$ cat src/rtl/lsp_select_pkg.sv
// lsp_select_pkg: shared types, constants and saturation helpers for the
// LSP second-stage weighted-distance codebook search (lsp_select_param).
package lsp_select_pkg;

    typedef enum logic [3:0] {
        S_IDLE,
        S_RES_REQ,
        S_RES_CAP,
        S_WGT_CAP,
        S_CB_INIT,
        S_DIST_REQ,
        S_DIST_MUL,
        S_DIST_MAC,
        S_CMP,
        S_DONE
    } state_e;

    localparam logic signed [31:0] MAX_32 = 32'sh7FFF_FFFF;
    localparam logic signed [31:0] MIN_32 = 32'sh8000_0000;
    localparam logic signed [15:0] MAX_16 = 16'sh7FFF;
    localparam logic signed [15:0] MIN_16 = 16'sh8000;

    // Clamp a 32-bit signed value into the 16-bit signed range.
    function automatic logic signed [15:0] sat16(
        input logic signed [31:0] v
    );
        if (v > 32'sd32767) begin
            return MAX_16;
        end else if (v < -32'sd32768) begin
            return MIN_16;
        end else begin
            return v[15:0];
        end
    endfunction

    // Clamp a 33-bit signed sum into the 32-bit signed range.
    function automatic logic signed [31:0] sat32(
        input logic signed [32:0] v
    );
        if (v[32] != v[31]) begin
            return v[32] ? MIN_32 : MAX_32;
        end else begin
            return v[31:0];
        end
    endfunction

endpackage

$ cat src/rtl/lsp_select_param_wdist.sv
// lsp_wdist_unit: combinational G.729 arithmetic for the distance search.
// Ports: res_i/cb2_i -> d_o = sub(res_i, cb2_i); w_i -> t_o = mult(w_i, d_o);
//        acc_i, mac_t_i, mac_d_i -> new_acc_o = L_mac(acc_i, mac_t_i, mac_d_i).
module lsp_wdist_unit
    import lsp_select_pkg::*;
(
    input  logic signed [15:0] res_i,
    input  logic signed [15:0] cb2_i,
    input  logic signed [15:0] w_i,
    input  logic signed [31:0] acc_i,
    input  logic signed [15:0] mac_t_i,
    input  logic signed [15:0] mac_d_i,
    output logic signed [15:0] d_o,
    output logic signed [15:0] t_o,
    output logic signed [31:0] new_acc_o
);

    logic signed [31:0] diff;
    logic signed [31:0] prod;
    logic signed [31:0] mac_p;
    logic signed [31:0] mac_l;

    always_comb begin
        diff = $signed({{16{res_i[15]}}, res_i})
             - $signed({{16{cb2_i[15]}}, cb2_i});
        d_o  = sat16(diff);

        prod = $signed({{16{w_i[15]}}, w_i})
             * $signed({{16{d_o[15]}}, d_o});
        // Only 0x8000*0x8000 overflows after the shift.
        t_o  = sat16(prod >>> 15);

        mac_p = $signed({{16{mac_t_i[15]}}, mac_t_i})
              * $signed({{16{mac_d_i[15]}}, mac_d_i});
        // Doubling 0x40000000 is the single L_mult overflow case.
        if (mac_p == 32'sh4000_0000) begin
            mac_l = MAX_32;
        end else begin
            mac_l = mac_p <<< 1;
        end
        new_acc_o = sat32($signed({acc_i[31], acc_i})
                        + $signed({mac_l[31], mac_l}));
    end

endmodule

$ cat src/rtl/lsp_select_param.sv
// lsp_select_param: forms the residual target - cb1 over one half of the
// LSP vector, then searches NCB cb2 rows for the minimum weighted squared
// error. Ports: start/mode/lspcb1Addr request; memReadAddr/memIn and
// constMemAddr/constMemIn one-cycle-latency reads; busy, done pulse,
// index/minDist result (held until next start).
// Option: define LSP_SEL_EARLY_EXIT_EN to abandon a row as soon as its
// partial distance can no longer beat the current minimum.
module lsp_select_param
    import lsp_select_pkg::*;
#(
    parameter int          M         = 10,
    parameter int          SPLIT     = 5,
    parameter int          NCB       = 32,
    parameter logic [11:0] RBUF_BASE = 12'h000,
    parameter logic [11:0] WEGT_BASE = 12'h010,
    parameter logic [11:0] CB2_BASE  = 12'h000
) (
    input  logic                     clk,
    input  logic                     reset,
    input  logic                     start,
    input  logic                     mode,
    input  logic [11:0]              lspcb1Addr,
    output logic [11:0]              memReadAddr,
    input  logic [31:0]              memIn,
    output logic [11:0]              constMemAddr,
    input  logic [31:0]              constMemIn,
    output logic                     busy,
    output logic                     done,
    output logic [$clog2(NCB)-1:0]   index,
    output logic [31:0]              minDist
);

    localparam int JW = (M > 1) ? $clog2(M) : 1;
    localparam int KW = $clog2(NCB);

    localparam logic [JW-1:0] LO1   = JW'(SPLIT);
    localparam logic [JW-1:0] LAST0 = JW'(SPLIT - 1);
    localparam logic [JW-1:0] LAST1 = JW'(M - 1);
    localparam logic [KW-1:0] KLAST = KW'(NCB - 1);

    state_e             state_q, state_d;
    logic [JW-1:0]      j_q, j_d;
    logic [KW-1:0]      k_q, k_d;
    logic               mode_q, mode_d;
    logic [11:0]        cb1_q, cb1_d;
    logic signed [15:0] buf_q [M];
    logic signed [15:0] buf_d [M];
    logic signed [15:0] w_q [M];
    logic signed [15:0] w_d [M];
    logic signed [15:0] d_q, d_d;
    logic signed [15:0] t_q, t_d;
    logic signed [31:0] dist_q, dist_d;
    logic signed [31:0] min_q, min_d;
    logic [KW-1:0]      idx_q, idx_d;

    logic [JW-1:0]      j_last;
    logic               j_at_last;
    logic signed [15:0] u_res;
    logic signed [15:0] u_cb;
    logic signed [15:0] u_w;
    logic signed [15:0] u_d;
    logic signed [15:0] u_t;
    logic signed [31:0] u_acc;
    logic [11:0]        cb2_addr;
    logic               unused_hi;

    assign unused_hi = ^{memIn[31:16], constMemIn[31:16]};

    always_comb begin
        j_last    = mode_q ? LAST1 : LAST0;
        j_at_last = (j_q == j_last);
        cb2_addr  = CB2_BASE
                  + 12'(int'(k_q) * M + int'(j_q));
        // RES_CAP subtracts cb1 from rbuf; DIST_MUL uses the stored residual.
        u_res = (state_q == S_RES_CAP)
              ? $signed(memIn[15:0]) : buf_q[j_q];
        u_cb  = $signed(constMemIn[15:0]);
        u_w   = w_q[j_q];
    end

    lsp_wdist_unit u_wdist (
        .res_i     (u_res),
        .cb2_i     (u_cb),
        .w_i       (u_w),
        .acc_i     (dist_q),
        .mac_t_i   (t_q),
        .mac_d_i   (d_q),
        .d_o       (u_d),
        .t_o       (u_t),
        .new_acc_o (u_acc)
    );

    always_ff @(posedge clk) begin
        if (reset) begin
            state_q <= S_IDLE;
            j_q     <= '0;
            k_q     <= '0;
            mode_q  <= 1'b0;
            cb1_q   <= '0;
            d_q     <= '0;
            t_q     <= '0;
            dist_q  <= '0;
            min_q   <= MAX_32;
            idx_q   <= '0;
            for (int i = 0; i < M; i++) begin
                buf_q[i] <= '0;
                w_q[i]   <= '0;
            end
        end else begin
            state_q <= state_d;
            j_q     <= j_d;
            k_q     <= k_d;
            mode_q  <= mode_d;
            cb1_q   <= cb1_d;
            d_q     <= d_d;
            t_q     <= t_d;
            dist_q  <= dist_d;
            min_q   <= min_d;
            idx_q   <= idx_d;
            for (int i = 0; i < M; i++) begin
                buf_q[i] <= buf_d[i];
                w_q[i]   <= w_d[i];
            end
        end
    end

    always_comb begin
        state_d = state_q;
        unique case (state_q)
            S_IDLE: begin
                if (start) begin
                    state_d = S_RES_REQ;
                end
            end
            S_RES_REQ:  state_d = S_RES_CAP;
            S_RES_CAP:  state_d = S_WGT_CAP;
            S_WGT_CAP: begin
                state_d = j_at_last ? S_CB_INIT : S_RES_REQ;
            end
            S_CB_INIT:  state_d = S_DIST_REQ;
            S_DIST_REQ: state_d = S_DIST_MUL;
            S_DIST_MUL: state_d = S_DIST_MAC;
            S_DIST_MAC: begin
                if (j_at_last) begin
                    state_d = S_CMP;
`ifdef LSP_SEL_EARLY_EXIT_EN
                // Terms are non-negative, so this row can no longer win.
                end else if (u_acc >= min_q) begin
                    state_d = S_CMP;
`endif
                end else begin
                    state_d = S_DIST_REQ;
                end
            end
            S_CMP: begin
                state_d = (k_q == KLAST) ? S_DONE : S_CB_INIT;
            end
            S_DONE:     state_d = S_IDLE;
            default:    state_d = S_IDLE;
        endcase
    end

    always_comb begin
        j_d    = j_q;
        k_d    = k_q;
        mode_d = mode_q;
        cb1_d  = cb1_q;
        d_d    = d_q;
        t_d    = t_q;
        dist_d = dist_q;
        min_d  = min_q;
        idx_d  = idx_q;
        for (int i = 0; i < M; i++) begin
            buf_d[i] = buf_q[i];
            w_d[i]   = w_q[i];
        end
        unique case (state_q)
            S_IDLE: begin
                if (start) begin
                    mode_d = mode;
                    cb1_d  = lspcb1Addr;
                    j_d    = mode ? LO1 : '0;
                    k_d    = '0;
                    min_d  = MAX_32;
                    idx_d  = '0;
                end
            end
            S_RES_CAP: begin
                buf_d[j_q] = u_d;
            end
            S_WGT_CAP: begin
                w_d[j_q] = $signed(memIn[15:0]);
                if (!j_at_last) begin
                    j_d = j_q + JW'(1);
                end
            end
            S_CB_INIT: begin
                dist_d = '0;
                j_d    = mode_q ? LO1 : '0;
            end
            S_DIST_MUL: begin
                d_d = u_d;
                t_d = u_t;
            end
            S_DIST_MAC: begin
                dist_d = u_acc;
                if (!j_at_last) begin
                    j_d = j_q + JW'(1);
                end
            end
            S_CMP: begin
                // Strict compare keeps the earliest row on ties.
                if (dist_q < min_q) begin
                    min_d = dist_q;
                    idx_d = k_q;
                end
                if (k_q != KLAST) begin
                    k_d = k_q + KW'(1);
                end
            end
            default: begin
            end
        endcase
    end

    always_comb begin
        busy         = 1'b1;
        done         = 1'b0;
        memReadAddr  = '0;
        constMemAddr = '0;
        unique case (state_q)
            S_IDLE: begin
                busy = 1'b0;
            end
            S_RES_REQ: begin
                memReadAddr  = RBUF_BASE + 12'(j_q);
                constMemAddr = cb1_q + 12'(j_q);
            end
            S_RES_CAP: begin
                memReadAddr = WEGT_BASE + 12'(j_q);
            end
            S_DIST_REQ: begin
                constMemAddr = cb2_addr;
            end
            S_DONE: begin
                busy = 1'b0;
                done = 1'b1;
            end
            default: begin
            end
        endcase
    end

    assign index   = idx_q;
    assign minDist = min_q;

endmodule

$ cat config.mk
export PLATFORM = asap7
export DESIGN_NAME = lsp_select_param
export DESIGN_NICKNAME = d
export VERILOG_FILES = /design/src/rtl/lsp_select_pkg.sv /design/src/rtl/lsp_select_param_wdist.sv /design/src/rtl/lsp_select_param.sv
export SDC_FILE = /design/constraint.sdc
export NUM_CORES = 2
export LEC_CHECK = 0
export ABC_AREA = 1
export BUFFER_PORTS_ARGS = -buffer_cell BUFx2_ASAP7_75t_R
export CORE_MARGIN = 1.2
export CORE_UTILIZATION = 43
export CORNER = BC
export CTS_CLUSTER_SIZE = 8
export DETAILED_ROUTE_END_ITERATION = 16
export PLACE_DENSITY = 0.65
export SLEW_MARGIN = 20
export SYNTH_ARGS = -nofsm -noshare
export SYNTH_HDL_FRONTEND = slang
export SYNTH_HIERARCHICAL = 1
export SYNTH_MINIMUM_KEEP_SIZE = 0
export SYNTH_SLANG_ARGS = --single-unit
$ cat constraint.sdc
# times in ps, capacitances in fF
create_clock -name clk -period 1511 [get_ports clk]
set_input_delay 151.1 -clock clk [delete_from_list [all_inputs] [get_ports clk]]
set_output_delay 151.1 -clock clk [all_outputs]
set_load 2 [all_outputs]
==> impl_results.md <==
- # rows: 148
- R2R setup slack: 106 ps
- WP data required: 1578 ps
- Resized Gates After CTS: 0
- Die area: 1818 µm²
- Fin crit share: 92.97%
- Reg2reg end: t_q[11]$_SDFFE_PP0P_
- Vias per Instance: 7.581
- Iter 0 DRT Violations: 1012
- Routed wire length: 15320 µm
- Syn. warnings: 45
- Status: finished clean
- Endpoints failing setup: 0
- Hold Crit Class: flop to flop
- Num CTS Buffers: 66
- Synthesized flop and latch total: 451
- Fraction of layout cells with a size suffix above 1: 29.46%
- Commonest non-fill, non-tap cell in the layout: INVx1
- Slew HR: 21.35%
- N_diodes: 0
- CTS root buf: BUFx8
- Largest net degree at the start of global routing: 152
- Nets: 6515
- Num ports: 143
- Routed M3 length: 7829 µm
- CTS tree: built
- Grt ovf: 0
- Area of all sequential standard cells: 131.6 µm²
- Worst-Margin Slew: 251.7 ps
- Commonest cells after routing, fill and taps aside: INVx1, NAND2x1, AND2x2
- Syn_area_per_cell: 0.1139 µm²
- Reg clk slew, reported paths: 8 ps
- CP max-delay cell: FAx1
- Antenna Nets Post-Route: 0
- Final non-filler cell total: 6349
- FMAX: 711.8 MHz
- Die Y: 42.64 µm
- Initial Utilization: 43.36%
- CP endpoint: t_q[11]$_SDFFE_PP0P_
- Max-slew violation count: 0
- Register area share after synthesis: 18.89%
- Max incr delay on CP: 102 ps
- Mapped cell area: 696.2 µm²
- RSZ-0062 raised after global routing: false
- CP Data Arrival Time: 1472 ps
- Die W: 42.64 µm
- Core Region: 1605 µm²
- Fillcell total: 8048
- Clock latency on the worst-skew pair: 79 ps
- Global-route wire length before repair: 23860 µm
- Number of max-cap violations: 0
- Area of the multi-input gates: 484.3 µm²
- Critical path endpoint category: flop
- Finished Core Util: 44.53%
- Final setup skew: 9.347 ps
- Wire length on M2: 5882 µm
- Synth unique cells: 47
- Port Buffers: 103
- DP HPWL: 11350 µm
- Post-CTS Setup Inserts: 0
- Routed wl M4: 1368 µm
- Total GRT Usage: 10.12%
- Post-synth ARST share: 0%
- GP Congestion: 0.5938
- Hold_buf cts: 0
- CTS sink cnt: 451
- Fin Setup TNS: 0 ps
- Post-Place Cells: 6257
- Pre-antenna DRT Iters: 4
- Kind of critical path: flop to flop
- Fin crit period: 1405 ps
- Reg2Reg Depth: 45
- Routed vias: 48130
- Vias in the first global route: 44250
- DRC: 0
- CP Max Fanout: 39
- Wire length per cell: 2.413 µm
- CTS H-Tree Depth: 3
- Top FF cell, synth: DFFHQNx1
- Fin. Hold Viols: 0
- CP dominant cell by count: FAx1
- Area grow syn2layout: 2.695%
- CP startpoint kind: flop
- Post-synthesis cell count: 6113
- CTS max path bufs: 3
state kept, by name, summed over array words and instances, names as in the netlist, named ones only:
name,count
d_q,16
t_q,16
mode_q,1
cb1_q,12
index,5
w_q,160
j_q,4
k_q,5
state_q,4
dist_q,32
buf_q,160
minDist,32
cells by family (layout without fill, tap and decap cells):
| kind of cell | Yosys count | count (layout) | share of synthesized area [%] |
|---|---|---|---|
| fa+ha+maj | 496 | 496 | 14.25 |
| flops | 451 | 451 | 18.89 |
| xor+xnor | 387 | 387 | 8.936 |
| buf+inv | 1528 | 1387 | 11.55 |
| compound gates | 1360 | 1360 | 21.16 |
| other cells | 1 | 7 | 0.006283 |
| simple gates | 1890 | 1890 | 25.20 |
worst min path at each step:
stage                       startpoint                      end  slack (ps)  depth (start not counted)
4_1_cts          index[3]$_SDFFE_PP0P_    index[3]$_SDFFE_PP0P_          45                          3
3_5_place_dp     index[3]$_SDFFE_PP0P_    index[3]$_SDFFE_PP0P_          44                          3
6_report         index[4]$_SDFFE_PP0P_    index[4]$_SDFFE_PP0P_          44                          3
3_3_place_gp     index[2]$_SDFFE_PP0P_    index[2]$_SDFFE_PP0P_          43                          3
5_1_grt          index[4]$_SDFFE_PP0P_    index[4]$_SDFFE_PP0P_          46                          3
2_1_floorplan  state_q[3]$_SDFFE_PP0P_  state_q[1]$_SDFFE_PP0P_          45                          1
metal layers:
layer	GRT usage (%)	vias to the layer above	part of all wire, %
M1	-	17680	-
M2	24.26	27630	38
M3	21.43	2629	51
M4	2.017	185	8.9
M5	1.193	2	1.6
M6	0	0	0
M7	0	-	0
cell type report:
type                    instances  area share [%]
multi-input cells            4133           67.73
tie cells                       7         0.04282
well taps                     371           1.513
flip-flops and latches        451           18.40
inverters                    1150           7.107
clock buffers                  73           2.900
repair buffers                158           1.952
clock inverters                 6          0.3508
cells in the mapped netlist, types with 2 or more instances:
cell type	count	area share, %
AOI21x1	165	2.8
BUFx4f	5	0.084
OA211x2	370	6.2
NAND2x2	37	0.77
INVx1	1123	7.1
AOI211x1	9	0.23
NAND2x1	717	9.0
XNOR2x2	73	1.7
NOR2x1	384	4.8
OR4x1	2	0.029
AND2x4	3	0.063
AO221x1	8	0.17
OA21x2	71	1.0
AND2x2	543	6.8
FAx1	468	14
OA22x2	17	0.36
AND4x1	2	0.029
NAND3x1	72	1.7
AOI22x1	3	0.063
DFFHQNx1	451	19
BUFx12f	5	0.19
AO22x1	10	0.19
OR2x2	22	0.28
NOR3x1	14	0.32
XOR2x2	304	7.0
BUFx3	19	0.24
BUFx2	339	3.5
BUFx6f	9	0.19
AO21x1	419	5.3
OAI21x1	221	3.7
NOR2x2	21	0.44
AO32x1	51	0.85
INVx2	25	0.21
OR3x1	3	0.038
XOR2x1	4	0.10
AND3x1	68	0.85
MAJx2	28	0.53
XNOR2x1	6	0.15
OAI22x1	14	0.29
worst max-delay path: cells and delay by family (launching register included):
| kind | cells | cell delay (ps) |
|---|---|---|
| compound gates | 19 | 387 |
| xor+xnor | 4 | 134 |
| fa+ha+maj | 7 | 380 |
| buf+inv | 6 | 143 |
| flops | 1 | 83 |
| simple gates | 9 | 229 |
per-stage QoR:
step | hold WS (ps) | setup WS [ps] | instance area [µm²]
3_5_place_dp | 44.17 | 111.6 | 689.2
5_1_grt | 45.61 | 56.64 | 715.0
6_report | 44.13 | 106.2 | 715.0
3_3_place_gp | 43.50 | 125.0 | 688.9
4_1_cts | 44.60 | 110.9 | 712.5
2_1_floorplan | 44.89 | 288.0 | 696.5
Power is not shown: default switching activity piles up to over one toggle a cycle in this logic, so the estimate is an artifact.
